$ cat src/rtl/wisc_pkg.sv
// Shared constants and types for the 16-bit pipeline front end.
// Holds opcodes, the NOP encoding, the fetch FSM state type and an HLT decode helper.
package wisc_pkg;

  localparam logic [3:0]  OP_HLT   = 4'b1111;
  localparam logic [3:0]  OP_B     = 4'b1100;
  localparam logic [3:0]  OP_BR    = 4'b1101;
  localparam logic [15:0] NOP_INST = 16'h0000;

  typedef enum logic [1:0] {
    ST_FETCH,
    ST_DISCARD,
    ST_HALTED
  } fetch_state_e;

  function automatic logic is_hlt(input logic [15:0] inst);
    return inst[15:12] == OP_HLT;
  endfunction

endpackage

$ cat src/rtl/if_id_reg.sv
// IF/ID pipeline register: 1-cycle latency.
// en=0 holds the contents; bubble=1 loads a NOP with valid cleared.
module if_id_reg
  import wisc_pkg::*;
(
  input  logic        clk,
  input  logic        rst,
  input  logic        en,
  input  logic        bubble,
  input  logic [15:0] inst_in,
  input  logic [15:0] pc_plus2_in,
  output logic [15:0] inst,
  output logic [15:0] pc_plus2,
  output logic        valid
);

  logic [15:0] inst_d, inst_q;
  logic [15:0] pc_plus2_d, pc_plus2_q;
  logic        valid_d, valid_q;

  always_comb begin
    inst_d     = inst_q;
    pc_plus2_d = pc_plus2_q;
    valid_d    = valid_q;
    if (en) begin
      if (bubble) begin
        inst_d     = NOP_INST;
        pc_plus2_d = 16'h0000;
        valid_d    = 1'b0;
      end else begin
        inst_d     = inst_in;
        pc_plus2_d = pc_plus2_in;
        valid_d    = 1'b1;
      end
    end
  end

  always_ff @(posedge clk or posedge rst) begin
    if (rst) begin
      inst_q     <= NOP_INST;
      pc_plus2_q <= 16'h0000;
      valid_q    <= 1'b0;
    end else begin
      inst_q     <= inst_d;
      pc_plus2_q <= pc_plus2_d;
      valid_q    <= valid_d;
    end
  end

  assign inst     = inst_q;
  assign pc_plus2 = pc_plus2_q;
  assign valid    = valid_q;

endmodule

$ cat src/rtl/fetch_stage.sv
// Instruction fetch: owns the PC, issues imem requests, loads IF/ID one cycle after data returns.
// stall freezes PC and IF/ID; a miss holds imem_addr until imem_valid and inserts bubbles.
module fetch_stage
  import wisc_pkg::*;
#(
  parameter logic [15:0] PC_RESET = 16'h0000
) (
  input  logic        clk,
  input  logic        rst,
  input  logic        stall,
  input  logic        IF_Flush,
  input  logic [15:0] br_target,
  output logic        imem_req,
  output logic [15:0] imem_addr,
  input  logic        imem_valid,
  input  logic [15:0] imem_data,
  output logic [15:0] IF_ID_Inst,
  output logic [15:0] IF_ID_PC_plus2,
  output logic        IF_ID_Valid,
  output logic        halted
);

  fetch_state_e state_d, state_q;
  logic [15:0]  pc_d, pc_q;
  logic [15:0]  pend_d, pend_q;
  logic         req_d, req_q;
  logic         halted_d, halted_q;
  logic         ifid_en, ifid_bubble;
  logic [15:0]  pc_plus2, tgt;
  logic         flush_ok;

  assign pc_plus2 = pc_q + 16'd2;
  assign tgt      = {br_target[15:1], 1'b0};
  assign flush_ok = IF_Flush && !stall;

  always_comb begin
    state_d     = state_q;
    pc_d        = pc_q;
    pend_d      = pend_q;
    ifid_en     = 1'b1;
    ifid_bubble = 1'b1;
    case (state_q)
      ST_FETCH: begin
        if (stall) begin
          ifid_en = 1'b0;
        end else if (IF_Flush) begin
          if (imem_valid) begin
            pc_d = tgt;
          end else begin
            // access still in flight: keep the address stable, redirect once it lands
            pend_d  = tgt;
            state_d = ST_DISCARD;
          end
        end else if (imem_valid) begin
          ifid_bubble = 1'b0;
          if (is_hlt(imem_data)) state_d = ST_HALTED;
          else                   pc_d    = pc_plus2;
        end
      end
      ST_DISCARD: begin
        ifid_en = !stall;
        if (flush_ok) pend_d = tgt;
        if (imem_valid) begin
          pc_d    = flush_ok ? tgt : pend_q;
          state_d = ST_FETCH;
        end
      end
      ST_HALTED: begin
        ifid_en = !stall;
        if (flush_ok) begin
          pc_d    = tgt;
          state_d = ST_FETCH;
        end
      end
      default: state_d = ST_FETCH;
    endcase
    req_d    = (state_d != ST_HALTED);
    halted_d = (state_d == ST_HALTED);
  end

  always_ff @(posedge clk or posedge rst) begin
    if (rst) begin
      state_q  <= ST_FETCH;
      pc_q     <= PC_RESET;
      pend_q   <= PC_RESET;
      req_q    <= 1'b0;
      halted_q <= 1'b0;
    end else begin
      state_q  <= state_d;
      pc_q     <= pc_d;
      pend_q   <= pend_d;
      req_q    <= req_d;
      halted_q <= halted_d;
    end
  end

  assign imem_req  = req_q;
  assign imem_addr = pc_q;
  assign halted    = halted_q;

  if_id_reg u_if_id (
    .clk         (clk),
    .rst         (rst),
    .en          (ifid_en),
    .bubble      (ifid_bubble),
    .inst_in     (imem_data),
    .pc_plus2_in (pc_plus2),
    .inst        (IF_ID_Inst),
    .pc_plus2    (IF_ID_PC_plus2),
    .valid       (IF_ID_Valid)
  );

endmodule

$ cat config.mk
export PLATFORM = ihp-sg13g2
export DESIGN_NAME = fetch_stage
export DESIGN_NICKNAME = d
export VERILOG_FILES = /design/src/rtl/wisc_pkg.sv /design/src/rtl/if_id_reg.sv /design/src/rtl/fetch_stage.sv
export SDC_FILE = /design/constraint.sdc
export NUM_CORES = 1
export LEC_CHECK = 0
export ABC_AREA = 1
export ABC_CLOCK_PERIOD_IN_PS = 2150
export BUFFER_PORTS_ARGS = -buffer_cell sg13g2_buf_2
export CORE_MARGIN = 18
export CORE_UTILIZATION = 56
export CTS_BUF_LIST = sg13g2_buf_4 sg13g2_buf_8
export DETAILED_ROUTE_END_ITERATION = 10
export PLACE_DENSITY = 0.84
export SLEW_MARGIN = 20
export SYNTH_ARGS = -nofsm -noshare
export SYNTH_HDL_FRONTEND = slang
export SYNTH_HIERARCHICAL = 1
export SYNTH_SLANG_ARGS = --single-unit
$ cat constraint.sdc
create_clock -name clk -period 2.15 [get_ports clk]
set_input_delay 0.43 -clock clk [delete_from_list [all_inputs] [get_ports clk]]
set_output_delay 0.43 -clock clk [all_outputs]
set_load 0.01 [all_outputs]
Yosys cells after proc, flatten, opt, wreduce, memory -nomap -nowiden
Index checks and enable logic that the tools add are counted.
{"block": "word_totals", "out_inout_bits": 51, "input_bits": 37, "rom_bits": 0, "ram_bits": 0, "memories": 0, "latch_bits": 0, "ff_bits": 69}
{"block": "op_classes", "bitwise_logic": 0, "mux": 30, "eq_ne": 12, "reduce_logical": 8, "order_cmp": 0, "div_mod_pow": 0, "n_addsub": 1, "mul": 0, "n_shift": 0}
{"op": "two-way mux 16 bit", "count": 13}
{"op": "case mux 16 bit (3 select lines)", "count": 1}
{"op": "case mux 16 bit (2 select lines)", "count": 1}
{"op": "adder 16 x 2 -> 16 bit (second input constant)", "count": 1}
{"op": "two-way mux 2 bit", "count": 7}
{"op": "!= test 2 bit (second input constant)", "count": 7}
{"op": "two-way mux 1 bit", "count": 6}
{"op": "case mux 2 bit (3 select lines)", "count": 1}
{"op": "AND reduction 6 bit", "count": 1}
{"op": "== test 2 bit (second input constant)", "count": 2}
{"op": "== test 4 bit (second input constant)", "count": 1}
{"op": "AND reduction 4 bit", "count": 1}
{"op": "!= test 3 bit (second input constant)", "count": 1}
{"op": "nonzero test 3 bit", "count": 1}
{"op": "== test 2 x 1 -> 1 bit (second input constant)", "count": 1}
{"op": "logical NOT 2 bit", "count": 1}
{"op": "case mux 1 bit (2 select lines)", "count": 1}
{"op": "nonzero test 2 bit", "count": 1}
{"op": "OR reduction 2 bit", "count": 1}
{"op": "logical AND 1 bit", "count": 1}
{"op": "logical NOT 1 bit", "count": 1}

Logic depth before layout (Yosys ltp)
Gate-level depths: netlist of run 1.
{"block": "depth", "ltp_word": 7, "depth_mapped": 11}

Hierarchy
Netlist of run 1, hierarchy kept.
{"mod": "fetch_stage", "seq_area_each_um2": 1714.6, "cells_per_inst": 281, "area_per_inst_um2": 3787.7, "n_inst": 1}
{"mod": "if_id_reg", "seq_area_each_um2": 1616.6, "cells_per_inst": 144, "area_per_inst_um2": 2698.0, "n_inst": 1}

Worst setup path before layout of run 1
OpenSTA, ideal clock, no wires.
{"block": "synth_timing", "path_kind": "input to register", "from": "input port IF_Flush", "to": "register pc_q[0], in the netlist imem_addr[0]", "path_buffers": 1, "arrival_ns": 1.437, "required_time_ns": 2.024, "setup_ns": 0.126, "setup_slack_ns": 0.587, "cell_stages": 9, "cell_sequence": "inv_1 -> nor2_1 -> inv_1 -> and3_1 -> nor3_1 -> nand2_1 -> buf_1 -> o21ai_1 -> o21ai_1"}
{"block": "synth_between", "elab_chain_cells": 4}
{"item": "from (decl)", "line": "fetch_stage.sv:11", "rtl": "input logic IF_Flush,"}
{"item": "logical AND 1 bit", "line": "fetch_stage.sv:34", "rtl": "assign flush_ok = IF_Flush && !stall;"}
{"item": "two-way mux 16 bit"}
{"item": "two-way mux 16 bit", "line": "fetch_stage.sv:63", "rtl": "if (imem_valid) begin"}
{"item": "case mux 16 bit (3 select lines)", "line": "fetch_stage.sv:42", "rtl": "case (state_q)"}
{"item": "to (signal assigned)", "line": "fetch_stage.sv:90", "rtl": "pc_q <= pc_d;"}
{"item": "to (decl)", "line": "fetch_stage.sv:24", "rtl": "logic [15:0] pc_d, pc_q;"}
Several ways; a longest one is shown, not always the timed one. The select of a mux whose other input is x is not followed.
A chain may end at the register's enable or synchronous reset.

Worst setup path after layout of run 1
{"block": "layout_timing", "from": "register pc_q[2], in the netlist imem_addr[2]", "to": "register u_if_id.pc_plus2_q[15], in the netlist u_if_id/pc_plus2[15]"}
{"block": "layout_between", "elab_chain_cells": 2}
{"item": "adder 16 x 2 -> 16 bit", "line": "fetch_stage.sv:32", "rtl": "assign pc_plus2 = pc_q + 16'd2;"}
{"item": "named net pc_plus2[15]", "line": "fetch_stage.sv:29", "rtl": "logic [15:0] pc_plus2, tgt;"}
{"item": "two-way mux 16 bit", "line": "if_id_reg.sv:26", "rtl": "if (bubble) begin"}
{"item": "to (signal assigned)", "line": "if_id_reg.sv:45", "rtl": "pc_plus2_q <= pc_plus2_d;"}
{"item": "to (decl)", "line": "if_id_reg.sv:18", "rtl": "logic [15:0] pc_plus2_d, pc_plus2_q;"}
The timed path passes the listed nets, and every way through them passes these cells.

==> reports/metrics.cfg, run 1 <==
[floorplanning]
core_mm2 = 0.0113
dieArea_mm2 = 0.0206
tap_cells = 0
start_util_pct = 57.3
die_x_um = 144
rows = 28
io_pins = 88
chipHeight_um = 144

[drt]
final_antenna_net_count = 0
viasPerCell = 5.74
first_iter_violations = 269
drtPass1Iterations = 4
num_vias = 3207
wl_per_cell_um = 22.6
wl_mm = 12.6
route.detailed.drc = 0

[timing]
setup_viol = 0
fin_crit_sh_pct = 77.3
hold_viol = 0
worst_pin_slew_ps = 245
fin_setup_tns_ps = 0
finalMaxSlewViolations = 0
slew_headroom_pct = 90.2
fmax_mhz = 601
period_minus_slack_ps = 1660
skew_ps = 2.85
fin_ws_ps = 487
drv_fanout = 1
holdWs_ps = 237
rsz0062_at_grt = no

[power]
pwr-share-comb_pct = 13.2
clkPwrFrac_pct = 27.9
power.leakage_nw = 282
seq_power_share_pct = 58.9
switchingPower_mw = 0.691
p_sw_share_pct = 20.7
power_density_mw_per_mm2 = 437
cellInternalPower_mw = 2.65
vdd_drop_max_v = 0.00417

[setup_path]
reg2reg_depth = 11
crit_path_top_delay_cell = nand3_1
path_cells = nand2_2, nor3_2, nand4_1, nor3_2, nand3_1, nor2_2, nand3_1, nand2_1, nand2_2, nand3_1, nand2_1
critPathKind = register to register
worstPathMaxFanout = 5
max_stage_delay_ps = 260
startpoint_type = register
end_kind = register
cpMostUsedCell = nand3_1
r2r_slack_ps = 490
worst_ep_arrival_time_ps = 1880
crit_required_ps = 2360

[synthesis]
synth_top_cells_by_area = dfrbpq_1 (51%), nand2_1 (9.8%), o21ai_1 (7.0%)
ys_seq_elements = 68
yosysTopAreaCellShare_pct = 51.4
synth_seq_area_share_pct = 51.4
yosys.area.top_type = dfrbpq_1
yosys_warnings = 4
postSynthAreaPerCell_um2 = 15.3
syn-num-nets = 462
syn_area_mm2 = 0.00649
ys_types = 26
synth_cells = 425

[cells_and_area]
areaGrowthSynthToFinish_pct = 17.8
nets = 586
fill_cells = 552
regArea_mm2 = 0.00333
drive_gt1_share_pct = 20.2
multi_input_area_mm2 = 0.00245
antenna_cells = 0

[clocking]
cts_resized = 0
cts_sinks = 68
cts_max_level = 4
numCtsBuffers = 17
clock_path_buffers = 2
clk_pin_slew_ps = 30
cts_setup_buffers = 0
hold_buffers = 0
cts_tree = built
clk_latency_ps = 330
root_buffer = buf_4

[run_status]
status = finished with violations
violations = max-fanout violations

[global_routing]
grt-ovfl-total = 0
grt_usage_pct = 8.68
grt_antenna_before_repair = 0
grt_max_degree = 17
grt_pass1_vias = 3254
grt_pass1_wl_mm = 20.1

[placement]
hpwl_mm = 10.1
io_buffers = 86
gp_congestion = 0.503
place_ws_ps = 476

[hold_path]
hold_depth = 2
hold_class = input port to register

[run]
max_cap_violations = 0

-- stage by stage --
| stage | total power, mW | instance area [um^2] | utilization, % | instances |
|---|---|---|---|---|
| after global placement | 2.40 | 7180 | 63.4 | 530 |
| after floorplan | 2.25 | 6490 | - | 425 |
| after global routing | 3.48 | 7640 | 67.4 | 559 |
| final | 3.34 | 7640 | 67.4 | 559 |
| after detailed placement | 2.43 | 7180 | 63.4 | 530 |
| after CTS | 3.36 | 7640 | 67.4 | 559 |
-- flip-flops by register name, summed over array words and instances, names as in the netlist --
signal	cells
imem_req	1
u_if_id/inst	16
state_q	1
imem_addr	16
halted	1
pend_q	16
u_if_id/pc_plus2	16
u_if_id/valid	1
-- worst paths after layout --
kind                                           from              endpoint
max in group asynchronous                       rst            pend_q[14]
worst max register to register         imem_addr[2]  u_if_id/pc_plus2[15]
worst max-delay path                   imem_addr[2]  u_if_id/pc_plus2[15]
min in group asynchronous                       rst       u_if_id/inst[2]
worst min register to register  u_if_id/pc_plus2[6]   u_if_id/pc_plus2[6]
worst min-delay path                     imem_valid            state_q[0]
-- power groups by stage --
stage	combinational, mW	clock, mW	sequential, mW
after detailed placement	0.442	0	1.98
after floorplan	0.267	0	1.99
after global placement	0.424	0	1.98
after global routing	0.500	0.999	1.98
final	0.442	0.932	1.97
after CTS	0.445	0.946	1.97
-- cells by family (layout without fill, tap and decap cells) --
kind of cell,Yosys count,after routing,share of synthesized area [%]
XOR/XNOR,6,6,1.34
AND/OR/NAND/NOR,170,170,21.3
buffers and inverters,79,213,10.9
AO/OA/AOI/OAI,102,102,15.1
flip-flops,68,68,51.4
-- cells in the mapped netlist, drive strengths merged --
cell type,count
a22oi,21
xnor2,5
a221oi,2
nand4,1
xor2,1
a21oi,29
dfrbpq,68
inv,57
nand2,91
o21ai,50
nand3b,1
buf,22
and3,1
nor3,5
nor2,23
nor2b,3
and2,5
nand3,40
-- final cells by class --
cell class,instances,area share [%]
multi-input combinational,278,32.0
sequential,68,43.6
clock inverter,12,0.855
timing repair buffer,127,14.1
clock buffer,17,5.13
inverter,57,4.25
-- cells in the final DEF, fill, tap and decap left out --
master and n:
nor2b_1 3, a21oi_1 28, nor3_2 3, nand2_1 88, dfrbpq_1 68, inv_2 1
o21ai_1 50, and2_1 5, nand3_1 40, buf_1 41, xnor2_1 5, and3_1 1
buf_4 1, buf_2 86, nand4_1 1, inv_1 67, nand2_2 3, xor2_1 1
nor3_1 2, inv_8 1, nor2_2 1, nand3b_1 1, nor2_1 22, buf_8 16
a22oi_1 21, a221oi_1 2, a21oi_2 1
-- worst max-delay path: cells and delay by family, from the launching register on --
kind | cells | cell delay (ps)
flip-flops | 1 | 230
AND/OR/NAND/NOR | 11 | 1330
-- per-layer routing --
layer / up-vias / routed length (um) / GRT usage [%]
Metal1: 1716 / - / -
Metal2: 1422 / 6660 / 22.2
Metal3: 69 / 5640 / 13.4
Metal4: 0 / 341 / 0.0908
Metal5: - / 0 / 0
Power figures use the tool's default switching activity.
==> inputs of run 2 (changes only) <==
--- a/config.mk
+++ b/config.mk
@@ -5,14 +5,14 @@
 export SDC_FILE = /design/constraint.sdc
 export NUM_CORES = 1
 export LEC_CHECK = 0
-export ABC_AREA = 1
-export ABC_CLOCK_PERIOD_IN_PS = 2150
+export ABC_AREA = 0
+export ABC_CLOCK_PERIOD_IN_PS = 1460
 export BUFFER_PORTS_ARGS = -buffer_cell sg13g2_buf_2
 export CORE_MARGIN = 18
-export CORE_UTILIZATION = 56
+export CORE_UTILIZATION = 50
 export CTS_BUF_LIST = sg13g2_buf_4 sg13g2_buf_8
 export DETAILED_ROUTE_END_ITERATION = 10
-export PLACE_DENSITY = 0.84
+export PLACE_DENSITY = 0.79
 export SLEW_MARGIN = 20
 export SYNTH_ARGS = -nofsm -noshare
 export SYNTH_HDL_FRONTEND = slang
==> constraint.sdc (replaced) <==
create_clock -name clk -period 1.46 [get_ports clk]
set_input_delay 0.292 -clock clk [delete_from_list [all_inputs] [get_ports clk]]
set_output_delay 0.292 -clock clk [all_outputs]
set_load 0.01 [all_outputs]
==> run 2 against run 1 <==
Compared with the run above: the run still ends with max-fanout violations unresolved; non-clock buffer count up 9; final cell count shrank 14%; sequential share of layout area is 0.22 points lower; wire length shrank 4.2%; design area up 0.50%; global-route usage decreased by 0.97 points; core utilization down 4.8 points; clock skew grew 1.0 ps; critical endpoint is now imem_addr[12]; via count shrank 11%; worst hold slack worse by 140 ps; count of clock-buffer cells in the layout did not move; clock power increased by 47%.
==> reports/metrics.cfg, run 2 <==
[run_status]
status = finished with violations  ; unchanged
violations = max-fanout violations  ; unchanged

[synthesis]
synth_mux_area_share_pct = 4.31  ; was 0%
synth_cells = 339  ; was 425
synth_top_cells_by_area = dfrbpq_1 (53%), a21o_1 (7.0%), nor2b_1 (5.9%)  ; was dfrbpq_1 (51%), nand2_1 (9.8%), o21ai_1 (7.0%)
postSynthAreaPerCell_um2 = 18.6  ; was 15.3 um^2
syn_area_mm2 = 0.00632  ; was 0.00649 mm^2
ys_seq_elements = 68  ; unchanged
synth-xor-area-share_pct = 3.22  ; was 1.34%
synth_compound_area_share_pct = 15.6  ; was 15.1%
yosysMostFrequentCell = dfrbpq_1  ; was nand2_1
synth_comb_area_leader = simple AND/OR/NAND/NOR gates  ; unchanged
synth-simple-area-share_pct = 18.3  ; was 21.3%
syn-num-nets = 376  ; was 462
ys_types = 33  ; was 26
synthFlopType = dfrbpq_1  ; unchanged
synth.top_cells.by_count = dfrbpq_1 (68), nor2b_1 (41), a21o_1 (35)  ; was nand2_1 (88), dfrbpq_1 (68), inv_1 (55)
yosysTopAreaCellShare_pct = 52.7  ; was 51.4%
synth_seq_area_share_pct = 52.7  ; was 51.4%
yosys.area.top_type = dfrbpq_1  ; unchanged
yosys_warnings = 4  ; unchanged

[cells_and_area]
nets = 508  ; was 586
fin_util_pct = 62.6  ; was 67.4%
antenna_cells = 0  ; unchanged
final_area_mm2 = 0.00768  ; was 0.00764 mm^2
most-common-layout-cells = buf_2 (94), dfrbpq_1 (68), nor2b_1 (41)  ; was nand2_1 (88), buf_2 (86), dfrbpq_1 (68)
mostFrequentLayoutCell = buf_2  ; was nand2_1
fill_cells = 632  ; was 552
instances_no_fill = 481  ; was 559
drive_gt1_share_pct = 24.9  ; was 20.2%
areaGrowthSynthToFinish_pct = 21.5  ; was 17.8%

[global_routing]
grt_pass1_vias = 2990  ; was 3254
grt_antenna_before_repair = 0  ; unchanged
grt-ovfl-total = 0  ; unchanged
grt_max_degree = 17  ; unchanged
grt_usage_pct = 7.71  ; was 8.68%
grt_pass1_wl_mm = 18.8  ; was 20.1 mm

[placement]
dp_cells = 452  ; was 530
hpwl_mm = 9.72  ; was 10.1 mm
gp_congestion = 0.480  ; was 0.503
io_buffers = 86  ; unchanged
place_area_mm2 = 0.00722  ; was 0.00718 mm^2
place_ws_ps = 33.7  ; was 476 ps

[clocking]
root_buffer = buf_4  ; unchanged
cts_setup_buffers = 0  ; unchanged
clk_pin_slew_ps = 30  ; about the same
clk_latency_ps = 330  ; about the same
cts_sinks = 68  ; unchanged
numCtsBuffers = 17  ; unchanged
hold_buffers = 0  ; unchanged
cts_tree = built  ; unchanged
cts_max_level = 4  ; unchanged
clock_path_buffers = 2  ; unchanged
cts_resized = 0  ; unchanged

[floorplanning]
chipHeight_um = 148  ; was 144 um
die_x_um = 148  ; was 144 um
io_pins = 88  ; unchanged
tap_cells = 0  ; unchanged
dieArea_mm2 = 0.0220  ; was 0.0206 mm^2
start_util_pct = 51.5  ; was 57.3%
rows = 29  ; was 28
core_mm2 = 0.0123  ; was 0.0113 mm^2

[timing]
period_minus_slack_ps = 1330  ; was 1660 ps
finalMaxSlewViolations = 0  ; unchanged
fin_setup_tns_ps = 0  ; unchanged
worst_pin_slew_ps = 292  ; was 245 ps
slew_headroom_pct = 88.4  ; was 90.2%
holdWs_ps = 97.6  ; was 237 ps
fmax_mhz = 752  ; was 601 MHz
drv_fanout = 1  ; unchanged
setup_viol = 0  ; unchanged
skew_ps = 3.89  ; was 2.85 ps
hold_viol = 0  ; unchanged
rsz0062_at_grt = no  ; unchanged
fin_ws_ps = 131  ; was 487 ps
fin_crit_sh_pct = 91.1  ; was 77.3%

[run]
max_cap_violations = 0  ; unchanged

[setup_path]
critPathKind = register to register  ; unchanged
worstPathMaxFanout = 7  ; was 5
end_kind = register  ; unchanged
worst_ep_arrival_time_ps = 1540  ; was 1880 ps
crit_required_ps = 1670  ; was 2360 ps
startpoint_type = register  ; unchanged

[power]
power.leakage_nw = 334  ; was 282 nW
power_density_mw_per_mm2 = 642  ; was 437 mW/mm^2
power_mw = 4.92  ; was 3.34 mW
vdd_drop_max_v = 0.00578  ; was 0.00417 V

[drt]
first_iter_violations = 184  ; was 269
num_vias = 2848  ; was 3207
viasPerCell = 5.92  ; was 5.74
route.detailed.drc = 0  ; unchanged
final_antenna_net_count = 0  ; unchanged
wl_per_cell_um = 25.2  ; was 22.6 um
drtPass1Iterations = 4  ; unchanged
wl_mm = 12.1  ; was 12.6 mm

[hold_path]
hold_class = input port to register  ; unchanged

==> run 2: cell types whose count changed after synthesis, sizes merged, moves of 6 or more <==
cell    before  now
mux2         0   15
o21ai       50   26
a221oi       2   13
nor2        23   15
nand2       91   11
and2         5   12
inv         57    9
nor3         5   13
a21o         0   35
nand3       40    4
xor2         1    7
nor2b        3   42
a21oi       29    8
a22oi       21    4
==> run 2: critical path, stage by stage, from the launching register on <==
cell	delay, ps
dfrbpq_1	250
nand4_1	310
buf_1	140
nor3_1	130
buf_1	140
a21oi_1	80
o21ai_1	100
o21ai_1	60
==> run 2: worst paths after layout <==
kind	startpoint	endpoint	slack [ps]	depth (start not counted)
worst max-delay path	imem_addr[5]	imem_addr[12]	130	7
worst min-delay path	imem_valid	state_q[0]	100	2
worst max register to register	imem_addr[5]	imem_addr[12]	130	7
worst min register to register	pend_q[0]	pend_q[0]	280	1
max in group asynchronous	rst	u_if_id/inst[8]	760	4
min in group asynchronous	rst	imem_req	300	2
==> run 2: kinds of logic after synthesis <==
family	count (synthesis)
flops	68
buf+inv	32
compound gates	86
simple gates	124
mux	15
xor+xnor	14
==> run 2: cell type report <==
type                    instances  area, um^2  area share, %
repair buffers                136        1220           15.9
clock buffers                  17         392           5.11
flip-flops and latches         68        3330           43.4
clock inverters                12        65.3          0.851
multi-input cells             239        2620           34.1
inverters                       9        49.0          0.638
==> run 2: where the power goes <==
part / internal [mW] / switching [mW]
Clock: 0.849 / 0.516
Sequential: 2.80 / 0.131
Combinational: 0.313 / 0.318
Total: 3.96 / 0.965
==> run 2: layer usage <==
metal	part of all wire (%)	GRT usage, %	routed length (um)
Metal2	52	19.5	6270
Metal3	45	11.9	5430
Metal4	3.3	0.401	402
Metal5	0	0	0
==> inputs of run 3 (changes only) <==
==> constraint.sdc (replaced) <==
create_clock -name clk -period 1.46 [get_ports clk]
set_input_delay 0.073 -clock clk [delete_from_list [all_inputs] [get_ports clk]]
set_output_delay 0.073 -clock clk [all_outputs]
set_load 0.01 [all_outputs]
==> run 3 against run 2 <==
Compared with the run above: the run still ends with max-fanout violations unresolved; worst setup slack gained 20 ps; clock power about the same; worst hold slack got worse by 48 ps; combinational power increased by 5.9%; fmax is 1.5% higher; wire length up 5.3%; critical path depth unchanged; sequential share of layout area decreased by 2.5 points; critical path type unchanged; critical endpoint unchanged; largest power group unchanged.
==> reports/metrics.cfg, run 3 (synthesis results as in run 2) <==
[clocking]
cts_tree = built  ; unchanged
root_buffer = buf_4  ; unchanged
numCtsBuffers = 17  ; unchanged
cts_max_level = 4  ; unchanged
clock_path_buffers = 2  ; unchanged
cts_sinks = 68  ; unchanged
clk_pin_slew_ps = 40  ; was 30 ps
clk_latency_ps = 340  ; was 330 ps

[power]
vdd_drop_max_v = 0.00376  ; was 0.00578 V
power.leakage_nw = 320  ; was 334 nW
power_density_mw_per_mm2 = 610  ; was 642 mW/mm^2
power_mw = 4.98  ; was 4.92 mW

[global_routing]
grt-ovfl-total = 0  ; unchanged
grt_usage_pct = 8.23  ; was 7.71%
grt_util_metal3_pct = 12.6  ; was 11.9%
use_metal2_pct = 21.1  ; was 19.5%
grt_antenna_before_repair = 0  ; unchanged
grt_pass1_wl_mm = 20.4  ; was 18.8 mm
grt_pass1_vias = 3183  ; was 2990
busiest_layer = Metal2  ; unchanged
grt_max_degree = 17  ; unchanged
grt_util_metal4_pct = 0.169  ; was 0.401%

[timing]
hold_viol = 0  ; unchanged
fmax_mhz = 764  ; was 752 MHz
drv_fanout = 1  ; unchanged
worst_pin_slew_ps = 441  ; was 292 ps
slew_headroom_pct = 82.4  ; was 88.4%
fin_setup_tns_ps = 0  ; unchanged
fin_crit_sh_pct = 89.7  ; was 91.1%
skew_ps = 4.97  ; was 3.89 ps
period_minus_slack_ps = 1310  ; was 1330 ps
rsz0062_at_grt = no  ; unchanged
holdWs_ps = 49.6  ; was 97.6 ps
fin_ws_ps = 151  ; was 131 ps
finalMaxSlewViolations = 0  ; unchanged
setup_viol = 0  ; unchanged

[setup_path]
critPathKind = register to register  ; unchanged
reg2reg_depth = 7  ; unchanged
end_kind = register  ; unchanged
crit_required_ps = 1670  ; about the same
worstPathMaxFanout = 7  ; unchanged
startpoint_type = register  ; unchanged
worst_ep_arrival_time_ps = 1520  ; was 1540 ps
r2r_slack_ps = 150  ; was 130 ps

[cells_and_area]
fill_cells = 582  ; was 632
most-common-layout-cells = buf_2 (94), dfrbpq_1 (68), nor2b_1 (41)  ; unchanged
drive_gt1_share_pct = 23.0  ; was 24.9%
nets = 539  ; was 508
mostFrequentLayoutCell = buf_2  ; unchanged
areaGrowthSynthToFinish_pct = 29.1  ; was 21.5%
antenna_cells = 0  ; unchanged
instances_no_fill = 512  ; was 481
final_area_mm2 = 0.00815  ; was 0.00768 mm^2
fin_util_pct = 66.5  ; was 62.6%

[drt]
viasPerCell = 5.87  ; was 5.92
first_iter_violations = 246  ; was 184
wl_mm = 12.8  ; was 12.1 mm
route.detailed.drc = 0  ; unchanged
final_antenna_net_count = 0  ; unchanged
num_vias = 3006  ; was 2848
wl_per_cell_um = 24.9  ; was 25.2 um
drtPass1Iterations = 4  ; unchanged

[hold_path]
hold_depth = 4  ; was 2
hold_class = input port to register  ; unchanged

[floorplanning]
chipHeight_um = 148  ; unchanged
rows = 29  ; unchanged
core_mm2 = 0.0123  ; unchanged
io_pins = 88  ; unchanged
start_util_pct = 51.5  ; unchanged
tap_cells = 0  ; unchanged
dieArea_mm2 = 0.0220  ; unchanged
die_x_um = 148  ; unchanged

[placement]
hpwl_mm = 9.85  ; was 9.72 mm
io_buffers = 86  ; unchanged
dp_cells = 450  ; was 452
place_ws_ps = 133  ; was 33.7 ps
gp_congestion = 0.482  ; was 0.480
place_area_mm2 = 0.00716  ; was 0.00722 mm^2

[run]
max_cap_violations = 0  ; unchanged

[run_status]
status = finished with violations  ; unchanged
violations = max-fanout violations  ; unchanged

[run 3: changes by cell type in the layout (fill, tap and decap cells not counted), sizes merged]
| cell | change |
|---|---|
| buf | -1 |
| dlygate4sd3 | +32 |
[run 3: worst paths after layout]
check	end	start
hold / removal	state_q[0]	stall
hold reg to reg	pend_q[0]	pend_q[0]
setup reg to reg	imem_addr[12]	halted
min in group asynchronous	u_if_id/pc_plus2[1]	rst
max in group asynchronous	u_if_id/inst[10]	rst
setup / recovery	imem_addr[12]	halted
[run 3: what timing repair did]
| action | CTS | global route |
|---|---|---|
| hold buffers | 32 | 0 |
| endpoints found under the setup margin | 0 | 8 |
| endpoints found under the hold margin | 36 | 0 |
| setup buffers | 0 | 1 |
| gates resized for setup | 0 | 1 |
[run 3: where the power goes]
| part | internal [mW] | switching, mW |
|---|---|---|
| registers | 2.80 | 0.136 |
| logic | 0.347 | 0.321 |
| clock network | 0.850 | 0.525 |
[run 3: worst max-delay path: stages (launching register included)]
cell and delay (ps):
dfrbpq_1 260, buf_1 170, or2_1 130, and3_1 210, buf_1 170, and2_1 120, a221oi_1 40, o21ai_1 90
[run 3: per-layer routing]
| metal | share of wire, % | wire length, um |
|---|---|---|
| Metal4 | 3.1 | 401 |
| Metal2 | 53 | 6810 |
| Metal5 | 0 | 0 |
| Metal3 | 43 | 5540 |
[run 3: cell type report]
| class | count | area (um^2) | area share, % |
|---|---|---|---|
| flip-flops and latches | 68 | 3330 | 40.9 |
| inverters | 9 | 49.0 | 0.601 |
| clock inverters | 12 | 65.3 | 0.801 |
| multi-input cells | 239 | 2630 | 32.2 |
| repair buffers | 167 | 1690 | 20.7 |
| clock buffers | 17 | 392 | 4.81 |
